### src/rtl/jtframe_68kbusrq.sv
// 68000 bus-to-memory request bridge: turns one strobed CPU cycle into one memory
// request and tells the DTACK generator when the cycle may finish.
`timescale 1ns/1ps
module jtframe_68kbusrq #(
    parameter int AW = 23,
    parameter int LW = 3
) (
    input  logic          rst,
    input  logic          clk,
    input  logic          cpu_cen,
    input  logic          ASn,
    input  logic          UDSn,
    input  logic          LDSn,
    input  logic          RnW,
    input  logic [AW-1:0] addr,
    input  logic [15:0]   cpu_dout,
    input  logic          cs,
    input  logic [LW-1:0] legit_wait,
    output logic [15:0]   cpu_din,
    output logic          mem_cs,
    output logic          mem_we,
    output logic [AW-1:0] mem_addr,
    output logic [15:0]   mem_din,
    output logic [1:0]    mem_dsn,
    input  logic          mem_ok,
    input  logic [15:0]   mem_dout,
    output logic          bus_cs,
    output logic          bus_busy,
    output logic          bus_legit
);
    localparam logic [1:0]    ST_IDLE = 2'd0;
    localparam logic [1:0]    ST_REQ  = 2'd1;
    localparam logic [1:0]    ST_DONE = 2'd2;
    localparam logic [LW-1:0] CNT_ONE = LW'(1);

    logic [1:0]    r_state;
    logic [LW-1:0] r_cnt;
    logic          r_first;   // mem_ok may still be left over from the previous request
    logic          r_abort;   // strobes went away before the memory answered
    logic          w_busn;

    assign w_busn    = ASn | (UDSn & LDSn);
    assign bus_cs    = cs & ~w_busn;
    assign bus_busy  = bus_cs & ~(r_state == ST_DONE && r_cnt == '0);
    assign bus_legit = bus_cs & (r_cnt != '0);

    always_ff @(posedge clk or posedge rst) begin
        if (rst) begin
            r_state  <= ST_IDLE;
            r_cnt    <= '0;
            r_first  <= 1'b0;
            r_abort  <= 1'b0;
            mem_cs   <= 1'b0;
            mem_we   <= 1'b0;
            mem_dsn  <= 2'b11;
            mem_addr <= '0;
            mem_din  <= '0;
            cpu_din  <= '0;
        end else begin
            if (r_state != ST_IDLE && cpu_cen && r_cnt != '0)
                r_cnt <= r_cnt - CNT_ONE;
            case (r_state)
                ST_IDLE: begin
                    if (bus_cs) begin
                        mem_addr <= addr;
                        mem_din  <= cpu_dout;
                        mem_dsn  <= {UDSn, LDSn};
                        mem_we   <= ~RnW;
                        mem_cs   <= 1'b1;
                        r_cnt    <= legit_wait;
                        r_first  <= 1'b1;
                        r_abort  <= 1'b0;
                        r_state  <= ST_REQ;
                    end
                end
                ST_REQ: begin
                    r_first <= 1'b0;
                    if (w_busn)
                        r_abort <= 1'b1;
                    if (mem_ok && !r_first) begin
                        mem_cs <= 1'b0;
                        if (!mem_we)
                            cpu_din <= mem_dout;
                        // an abandoned cycle skips DONE so the next strobe is serviced at once
                        r_state <= r_abort ? ST_IDLE : ST_DONE;
                    end
                end
                ST_DONE: begin
                    if (w_busn)
                        r_state <= ST_IDLE;
                end
                default: r_state <= ST_IDLE;
            endcase
        end
    end
endmodule

### config.mk
export PLATFORM = asap7
export DESIGN_NAME = jtframe_68kbusrq
export DESIGN_NICKNAME = d
export VERILOG_FILES = /design/src/rtl/jtframe_68kbusrq.sv
export SDC_FILE = /design/constraint.sdc
export NUM_CORES = 1
export LEC_CHECK = 0
export BUFFER_PORTS_ARGS = -buffer_cell BUFx2_ASAP7_75t_R
export CORE_MARGIN = 3
export CORE_UTILIZATION = 46
export CORNER = BC
export CTS_CLUSTER_SIZE = 8
export DETAILED_ROUTE_END_ITERATION = 8
export PLACE_DENSITY = 0.86
export RECOVER_POWER = 25
export SYNTH_ARGS = -nofsm -noshare
export SYNTH_HDL_FRONTEND = slang
export SYNTH_SLANG_ARGS = --single-unit
export TNS_END_PERCENT = 30
### constraint.sdc
# times in ps, capacitances in fF
create_clock -name clk -period 170 [get_ports clk]
set_input_delay 17 -clock clk [delete_from_list [all_inputs] [get_ports clk]]
set_output_delay 17 -clock clk [all_outputs]
set_load 5 [all_outputs]
; ---- Word level (Yosys, flattened, before mapping)
; Index checks and enable logic that the tools add are counted.
; W data, S select, Z words.
[classes]
n_addsub = 1
multipliers = 0
div_mod_pow = 0
order_cmp = 0
eq_ne = 6
shifts = 0
muxes = 15
bitwise_logic = 9
reduce_logical = 16
[ops]
columns = op, count
row1 = $reduce_and A3 Y1, 4
row2 = $mux W3, 3
row3 = $mux W2, 4
row4 = $ne A2 B2 Y1 const B, 4
row5 = $pmux W1 S2, 3
row6 = $pmux W2 S3, 1
row7 = $and A1 B1 Y1, 4
row8 = $logic_and A1 B1 Y1, 4
row9 = $mux W1, 4
row10 = $not A1 Y1, 4
row11 = $reduce_and A2 Y1, 2
row12 = $reduce_bool A2 Y1, 2
row13 = $logic_not A3 Y1, 1
row14 = $reduce_bool A3 Y1, 1
row15 = $sub A3 B1 Y3 const B, 1
row16 = $eq A2 B1 Y1 const B, 1
row17 = $eq A2 B2 Y1 const B, 1
row18 = $logic_not A2 Y1, 1
row19 = $logic_not A1 Y1, 1
row20 = $or A1 B1 Y1, 1
[word_totals]
ff_bits = 66
latch_bits = 0
ramBits = 0
romBits = 0
input_bits = 67
elab_cells = 57
mem_count = 0

; ---- Depth between registers and ports, before layout
; Gate-level depths: netlist of run 1.
[logic_depth]
ltp_word = 6
mapped_depth = 6
mapped_depth_nobuf = 3

; ---- Worst setup path after synthesis of run 1
; OpenSTA, ideal clock, no wires.
[synth_timing]
path_kind = reg2reg
startpoint = register mem_we
endpoint = register cpu_din[0]
setup_ps = 15.0
arrival_time_ps = 132.1
setup_slack_ps = 22.9
path_stages_with_launch = 7
n_path_buf = 3
cell_sequence = DFFASRHQNx1 > BUFx6f > INVx5 > OR4x1 > BUFx6f > BUFx12f > AOI21x1
[synth_via]
elab_chain_len = 2
[synth_rtl]
columns = item, line
row1 = from (decl), 21  ; output logic mem_we,
row2 = from (signal assigned), 68  ; mem_we <= ~RnW;
row3 = $not A1 Y1 (no line), --
row4 = $reduce_and A3 Y1 (no line), --
row5 = to (signal assigned), 83  ; cpu_din <= mem_dout;
row6 = to (decl), 19  ; output logic [15:0] cpu_din,
; No other way between the ends.
; A chain may end at the register's enable or synchronous reset.

; ---- Worst setup path after layout of run 1
[layout_timing]
startpoint = register r_state[1]
endpoint = output bus_busy
[layout_via]
elab_chain_len = 4
[layout_rtl]
columns = item, line
row1 = from (decl), 36  ; logic [1:0] r_state;
row2 = from (signal assigned), 85  ; r_state <= r_abort ? ST_IDLE : ST_DONE;
row3 = $eq A2 B2 Y1, 44  ; assign bus_busy = bus_cs & ~(r_state == ST_DONE && r_cnt == '0);
row4 = $logic_and A1 B1 Y1, 44
row5 = $not A1 Y1, 44
row6 = $and A1 B1 Y1, 44
row7 = to (decl), 28  ; output logic bus_busy,
; No other way between the ends.

==> results.toml, run 1 <==
[worst_setup_path]
cpPeakStageDelay_ps = 47
cpLargestDelayFamily = "flip-flops"
path_buf_inv = 3
r2r_end = "mem_din[12]"
cp_max_fo = 3
crit_required_ps = 153
start_kind = "flop"
cp-end-kind = "output pin"
reg2reg_slack_ps = 0.2
r2r-start = "r_state[0]"
arrival_ps = 167
crit_chain = "BUFx3 > INVx3 > AND3x1 > NOR2x1 > BUFx3"
path_common_cell = "BUFx3"
worstRegToRegCells = 4
critPathSlowestCell = "DFFASRHQNx1"
worstSetupPathType = "reg -> out"

[synth]
ys_ff_latch = 66
yosysSeqAreaShare_pct = 53.4
yosysTopAreaCellShare_pct = 53.4
syn_avg_cell_area_sq_um = 0.145
synth_cell_types = 27
syn_area_sq_um = 46.8
synth_top_cell_by_area = "DFFASRHQNx1"
synth_area_leaders = "DFFASRHQNx1 53%, OA21x2 9.2%, OR3x1 7.8%, INVx1 7.7%, AOI21x1 4.5%"
synth_warnings = 1
postSynthCellCount = 323

[place]
place_inst = 580
dp_hpwl_mm = 1.05
gp_congestion = 0.533
place_area_sq_um = 60.1
io_buffers = 128

[route]
ant_nets = 0
dr_wl_m3_um = 661
drt_iter0_markers = 76
avgViaCountPerCell = 6.11
wl_m2_um = 407
drtPass1Iterations = 3
wl_per_cell_um = 2.09
vias = 4116
wl_m4_um = 193
wirelength_mm = 1.41
drc_errors = 0

[floorplanning]
pin_count = 129
initial_core_util_pct = 48.0
dieArea_sq_um = 259
die_w_um = 16.1
rows = 36
core_region_area_sq_um = 97.6
dieHeight_um = 16.1

[final_layout]
layout_commonest_cell = "BUFx2"
antenna_cells = 0
layout_common_cells = "207 x BUFx2, 82 x INVx1, 66 x DFFASRHQNx1, 66 x TIEHIx1"
finalNetCount = 664
fin_util_pct = 69.1
finalNonFillerCells = 674
area_growth_syn_to_layout_pct = 44.0
drive_gt1_share_pct = 48.2
fin_area_sq_um = 67.4

[timing]
setup_viol = 2
slew_viol_final = 0
worst_hold_slack_ps = 4.23
tns_ps = -18.9
fmax_mhz = 5450
hold_viol_final = 0
tightest_slew_ps = 139
max-slew-margin-rel_pct = 56.4
fin_ws_ps = -13.5
finalCriticalPeriod_ps = 184
fin_worst_skew_ps = 4.70
rsz0062_at_grt = "yes"
post-route-period-util_pct = 108

[job]
maxCapViolCount = 0

[hold_path]
whs_endpoint = "r_cnt[1]"
hold_start = "cpu_cen"
min_path_type = "in -> reg"
hold_depth = 3

[clocking]
cts_tree = "built"
clkLatencyLatePin_ps = 47
cts_buffer_depth = 2
clock-root-buffer = "BUFx2"
clk_pin_slew_ps = 27
cts.sinks = 66
cts_max_level = 3
cts_made_buffers = 9

[power_and_ir_drop]
leakagePower_nw = 33.3
peakVddDrop_mv = 15.6
p_per_area_mw_per_mm2 = 50200

[outcome]
status = "complete, but fails checks"
violations = "negative setup slack"

[grt]
overflow = 0
grt_pass1_wl_mm = 2.12
grt_pass1_vias = 3911
grt_util_all_layers_pct = 6.42
grt_max_degree = 44
## worst max-delay path by stage
stage | startpoint | end | cells after the start
after detailed placement | r_state[0] | r_cnt[1] | 3
after floorplan | mem_we | cpu_din[0] | 6
final | r_state[1] | bus_busy | 5
after CTS | r_cnt[0] | bus_busy | 4
after global placement | r_state[0] | r_cnt[1] | 3
after global routing | r_state[1] | bus_busy | 5
## worst min-delay path, delay by kind of cell
kind                   cells  cell delay, ps
AND/OR/NAND/NOR            1              19
AO/OA/AOI/OAI              1              16
buffers and inverters      1              13
## flip-flops by register name, summed over array words and instances (netlist names)
register and cells:
r_state 2, mem_addr 23, r_first 1, mem_cs 1
cpu_din 16, r_cnt 3, mem_we 1, mem_din 16
mem_dsn 2, r_abort 1
## through the flow
step	total power, mW	worst slack (ps)
3_5_place_dp	2.93	-1.78
6_report	3.39	-13.5
2_1_floorplan	2.49	22.9
3_3_place_gp	2.91	0.145
4_1_cts	3.38	-11.9
5_1_grt	3.50	-19.8
## final cells by class
cell class                 count  area (sq um)
multi-input combinational    151          15.7
tap                           72          2.10
clock buffer                  11          1.06
timing repair buffer         218          16.4
sequential                    66          25.0
tie                           66          2.89
inverter                      85          3.82
clock inverter                 5         0.437
fill                         478          30.2
## cells by family after synthesis
family                 Yosys count  synth area share [%]
flip-flops                      66                  53.4
buffers and inverters          105                  12.9
AO/OA/AOI/OAI                   72                  17.2
other                            1                0.0934
AND/OR/NAND/NOR                 79                  16.4
## cells in the mapped netlist (all sizes together)
cell / count
OR3: 42
AND2: 5
DFFASRHQN: 66
OA31: 3
TIEHI: 1
NOR2: 2
OA21: 42
AND4: 16
NAND2: 5
AND3: 6
OAI22: 1
AOI21: 18
AO21: 3
OAI21: 2
INV: 85
OR4: 1
BUF: 20
AO32: 3
AND5: 1
NAND3: 1
## per-layer routing
metal  up-vias  track usage, %  part of all wire [%]
M1        1515               -                     -
M2        2162            11.3                    29
M7           -               0                     0
M3         350            12.5                    47
M5           0            4.60                    11
M6           0               0                     0
M4          89            3.27                    14
## where the power goes
group | switching, mW | internal, mW
Combinational | 1.07 | 0.735
Clock | 0.230 | 0.156
Sequential | 0.150 | 1.05
## what timing repair did
action,4_1_cts,5_1_grt
setup buffers,7,1
gates resized for setup,3,2
endpoints found under the setup margin,22,15
hold endpoints to repair,81,4
hold buffers,67,3
pin swaps,1,1
Power figures use the tool's default switching activity.
==> run 2: changes to the inputs <==
- ABC_AREA: default -> 1
- SLEW_MARGIN: default -> 20
==> run 2 against run 1 <==
Effect of this change: the run still ends with negative setup slack unresolved; routed wire length is 2.9% lower; core utilization is 6.8 points higher; worst setup slack better by 2.7 ps; final area is 5.0% higher; critical path depth is 1 lower; synthesized cell count is 2.8% lower; combinational power hardly changed; first-iteration DRC count is 17% lower; synthesized area is 2.8% lower; sequential share of layout area is 1.8 points lower.
==> results.toml, run 2 <==
[worst_setup_path]
worstRegToRegCells = 4
crit_required_ps = 153
r2r_end = "mem_dsn[0]"
r2r-start = "r_state[1]"
start_kind = "flop"
reg2reg_slack_ps = 9
cp-end-kind = "output pin"
worstSetupPathType = "reg -> out"
arrival_ps = 164
cp_max_fo = 3

[grt]
grt_pass1_wl_mm = 2.01
grt_util_all_layers_pct = 6.36
grt_pass1_vias = 3944
grt_max_degree = 30
overflow = 0

[synth]
ys.flop_type = "DFFASRHQNx1"
synth_top_cell_by_area = "DFFASRHQNx1"
yosysTopAreaCellShare_pct = 55.0
synthTopCellsByCount = "84 x INVx1, 66 x DFFASRHQNx1, 45 x NAND2x1, 42 x OA21x2, 37 x OAI21x1"
synth_warnings = 1
async_reset_ff_share_pct = 100
synth.most_common_cell = "INVx1"
synth_cell_types = 25
syn_area_sq_um = 45.5
synth_area_leaders = "DFFASRHQNx1 55%, OAI21x1 9.5%, OA21x2 9.4%, NAND2x1 8.6%, INVx1 8.1%"
ys_ff_latch = 66
yosysSeqAreaShare_pct = 55.0
syn_avg_cell_area_sq_um = 0.145
postSynthCellCount = 314

[outcome]
status = "complete, but fails checks"
violations = "negative setup slack"

[route]
dr.max_layer_used = "M5"
wl_m4_um = 214
drt_iter0_markers = 63
drtPass1Iterations = 4
drc_errors = 0
dr_wl_m3_um = 612
wirelength_mm = 1.37
wl_per_cell_um = 1.90
ant_nets = 0
wl_m2_um = 422
vias = 3976
avgViaCountPerCell = 5.51

[timing]
fin_worst_skew_ps = 3.61
fmax_mhz = 5530
post-route-period-util_pct = 106
slew_viol_final = 0
finalCriticalPeriod_ps = 181
rsz0062_at_grt = "yes"
hold_viol_final = 0
worst_hold_slack_ps = 2.57
setup_viol = 2
max-slew-margin-rel_pct = 66.9
tightest_slew_ps = 106
fin_ws_ps = -10.8

[place]
dp_hpwl_um = 975
io_buffers = 128
gp_congestion = 0.533

[floorplanning]
dieArea_sq_um = 254
die_w_um = 15.9
core_region_area_sq_um = 93.4
rows = 35
dieHeight_um = 15.9
initial_core_util_pct = 48.7
pin_count = 129

[hold_path]
hold_depth = 5
whs_endpoint = "cpu_din[9]"
hold_start = "mem_dout[9]"
min_path_type = "in -> reg"

[clocking]
cts_made_buffers = 9
cts.sinks = 66
clkLatencyLatePin_ps = 45
cts_tree = "built"
clock-root-buffer = "BUFx2"
cts_buffer_depth = 2
cts_max_level = 3
clk_pin_slew_ps = 27

[power_and_ir_drop]
p_per_area_mw_per_mm2 = 47600
total_power_mw = 3.37
leakagePower_nw = 33.8
peakVddDrop_mv = 13.9

[final_layout]
largest_reg_flops = 23
layout_common_cells = "264 x BUFx2, 84 x INVx1, 66 x DFFASRHQNx1, 66 x TIEHIx1, 45 x NAND2x1"
largestRegisters = "mem_addr x23, cpu_din x16, mem_din x16"
layout_commonest_cell = "BUFx2"
finalNetCount = 714
drive_gt1_share_pct = 52.0
area_growth_syn_to_layout_pct = 55.6
regMostFlops = "mem_addr"
antenna_cells = 0

[job]
maxCapViolCount = 0
## run 2: area by class of cell
| cell class | count | area (sq um) |
|---|---|---|
| Multi-Input combinational cell | 148 | 15.4 |
| Timing Repair Buffer | 271 | 20.2 |
| Clock inverter | 5 | 0.437 |
| Tie cell | 66 | 2.89 |
| Tap cell | 70 | 2.04 |
| Inverter | 85 | 3.75 |
| Clock buffer | 11 | 1.06 |
| Fill cell | 425 | 22.6 |
| Sequential cell | 66 | 25.0 |
## run 2: timing repair
item	CTS	global route
gates resized for setup	3	2
cloned	0	0
setup buffers	3	1
setup endpoints to repair	3	3
endpoints found under the hold margin	74	7
pin swaps	2	2
hold buffers	120	8
## run 2: worst max-delay path by stage
stage	end	depth (start not counted)	from	slack, ps
3_5_place_dp	mem_din[4]	5	r_state[1]	16
5_1_grt	bus_busy	4	r_cnt[1]	-19
4_1_cts	bus_busy	4	r_cnt[1]	-10
6_report	bus_busy	4	r_cnt[1]	-11
2_1_floorplan	mem_din[10]	5	r_state[0]	6
3_3_place_gp	cpu_din[1]	5	r_state[0]	19
## run 2: kinds of logic (layout without fill, tap and decap cells)
| group | Yosys count | after routing | share of synthesized area (%) |
|---|---|---|---|
| DFF | 66 | 66 | 55.0 |
| other | 1 | 66 | 0.0961 |
| AOI/OAI and AO/OA | 86 | 86 | 20.6 |
| xor gates and xnor gates | 2 | 2 | 0.705 |
| buffers and inverters | 99 | 372 | 11.4 |
| and+or+nand+nor | 60 | 60 | 12.3 |
## run 2: layer usage
layer	vias to the layer above	global-route usage, %
M5	0	4.07
M1	1536	-
M6	0	0
M7	-	0
M3	297	11.8
M2	2074	11.5
M4	69	4.05
## run 2: critical path: stages, from the launching register on
cell         delay [ps]
DFFASRHQNx1          49
NAND2x1              19
NOR2x1               18
AOI21x1              11
BUFx3                19
## run 2: stage by stage
stage               utilization [%]  cells  TNS, ps  instance area (sq um)  worst slack, ps
floorplan                         -    379        0                   48.4             6.34
finish                         75.8    722    -18.3                   70.8            -10.8
detailed placement             63.8    574        0                   59.6             16.0
global route                   75.8    722    -35.8                   70.8            -18.8
CTS                            75.1    713    -19.4                   70.1            -9.93
global placement               63.8    574        0                   59.6             18.9
## run 2: power by group
part / total [mW] / internal, mW / leakage, nW / switching [mW]
clock: 0.383 / 0.157 / 1.10 / 0.226
sequential: 1.16 / 0.989 / 7.90 / 0.174
combinational: 1.83 / 0.759 / 24.8 / 1.07
total: 3.37 / 1.90 / 33.8 / 1.47
==> run 3: changes to the inputs <==
- SKIP_LAST_GASP: default -> 1
==> run 3 against run 2 <==
Effect of this change: the flow still finishes with violations (negative setup slack); worst hold slack worse by 0.20 ps; sequential power about the same; die area unchanged; via count up 0.20%; final area down 0.10%; clock skew up 0.25 ps; critical path depth unchanged; combinational power about the same; clock power about the same.
==> results.toml, run 3 (synthesis results as in run 2) <==
[outcome]
status = "complete, but fails checks"
violations = "negative setup slack"

[timing]
fmax_mhz = 5540
worst_hold_slack_ps = 2.37
finalCriticalPeriod_ps = 181
post-route-period-util_pct = 106
hold_viol_final = 0
slew_viol_final = 0
max-slew-margin-rel_pct = 66.8
fin_worst_skew_ps = 3.86
tightest_slew_ps = 106
setup_viol = 3
rsz0062_at_grt = "yes"
fin_ws_ps = -10.5
tns_ps = -20.3

[worst_setup_path]
arrival_ps = 164
cpPeakStageDelay_ps = 49
cp-end-kind = "output pin"
critPathSlowestCell = "DFFASRHQNx1"
cpLargestDelayFamily = "flip-flops"
crit_required_ps = 153
path_buf_inv = 1
cp_max_fo = 3
start_kind = "flop"
crit_chain = "NAND2x1 > NOR2x1 > AOI21x1 > BUFx3"
worstSetupPathType = "reg -> out"

[final_layout]
largest_reg_flops = 23
fin_util_pct = 75.8
finalNetCount = 714
area_growth_syn_to_layout_pct = 55.4
layout_common_cells = "265 x BUFx2, 84 x INVx1, 66 x DFFASRHQNx1, 66 x TIEHIx1, 45 x NAND2x1"
drive_gt1_share_pct = 52.0
fill_cells = 426
regMostFlops = "mem_addr"
fin_area_sq_um = 70.7
layout_commonest_cell = "BUFx2"
antenna_cells = 0
finalNonFillerCells = 722
largestRegisters = "mem_addr x23, cpu_din x16, mem_din x16"

[route]
ant_nets = 0
avgViaCountPerCell = 5.52
drtPass1Iterations = 4
drc_errors = 0
vias = 3984
wl_per_cell_um = 1.90
wl_m4_um = 217
dr_wl_m3_um = 613
wl_m2_um = 420
wirelength_mm = 1.37
drt_iter0_markers = 74

[clocking]
cts_buffer_depth = 2
cts_tree = "built"
clkLatencyLatePin_ps = 46
clk_pin_slew_ps = 28
clock-root-buffer = "BUFx2"
cts_made_buffers = 9
cts.sinks = 66
cts_max_level = 3

[grt]
grt_max_degree = 30
grt_pass1_vias = 3944
grt_pass1_wl_mm = 2.02
overflow = 0
grt_util_all_layers_pct = 6.37

[floorplanning]
rows = 35
die_w_um = 15.9
dieHeight_um = 15.9
initial_core_util_pct = 48.7
pin_count = 129
dieArea_sq_um = 254
core_region_area_sq_um = 93.4

[place]
place_area_sq_um = 59.6
place_inst = 574
io_buffers = 128
dp_hpwl_um = 975
gp_congestion = 0.533

[job]
maxCapViolCount = 0

[hold_path]
min_path_type = "in -> reg"

[power_and_ir_drop]
p_per_area_mw_per_mm2 = 47600
leakagePower_nw = 33.7
peakVddDrop_mv = 13.9
## run 3: per-stage QoR
step	total power [mW]	worst slack [ps]
2_1_floorplan	2.46	6.34
3_3_place_gp	2.89	18.9
3_5_place_dp	2.91	16.0
4_1_cts	3.37	-9.93
5_1_grt	3.49	-18.8
6_report	3.37	-10.5
## run 3: worst paths after layout
check                            start          to  slack (ps)  cells past startpoint
min in group asynchronous          rst  mem_dsn[1]          11                      5
hold / removal             mem_dout[9]  cpu_din[9]           2                      5
setup / recovery              r_cnt[1]    bus_busy         -11                      4
setup reg to reg            r_state[1]  mem_dsn[0]           9                      4
hold reg to reg                r_first     r_first          38                      1
max in group asynchronous          rst  mem_din[9]          88                      6
## run 3: power by group
part	internal (mW)	switching (mW)
registers	0.989	0.174
clock network	0.157	0.227
logic	0.753	1.07
## run 3: layer usage
metal	vias to the layer above	global-route usage [%]	part of all wire [%]
M4	71	4.05	16
M7	-	0	0
M2	2080	11.5	31
M5	0	4.07	8.8
M3	297	11.9	45
M1	1536	-	-
M6	0	0	0
## run 3: tightest hold or removal path, cell delays in order
cell     delay, ps
BUFx2           11
BUFx2           12
BUFx2           12
INVx1            6
OAI21x1          6
## run 3: area by class of cell
cell class	instances	area, sq um	area share, %
clock buffers	11	1.06	1.50
inverters	85	3.75	5.30
repair buffers	271	20.1	28.5
tie cells	66	2.89	4.08
clock inverters	5	0.437	0.618
well taps	70	2.04	2.89
multi-input cells	148	15.4	21.8
flip-flops and latches	66	25.0	35.4
## run 3: repair_timing
item	CTS	global route
pin swaps	2	1
gates resized for setup	2	0
endpoints found under the hold margin	74	7
setup buffers	3	1
setup endpoints to repair	3	3
hold buffers	120	8
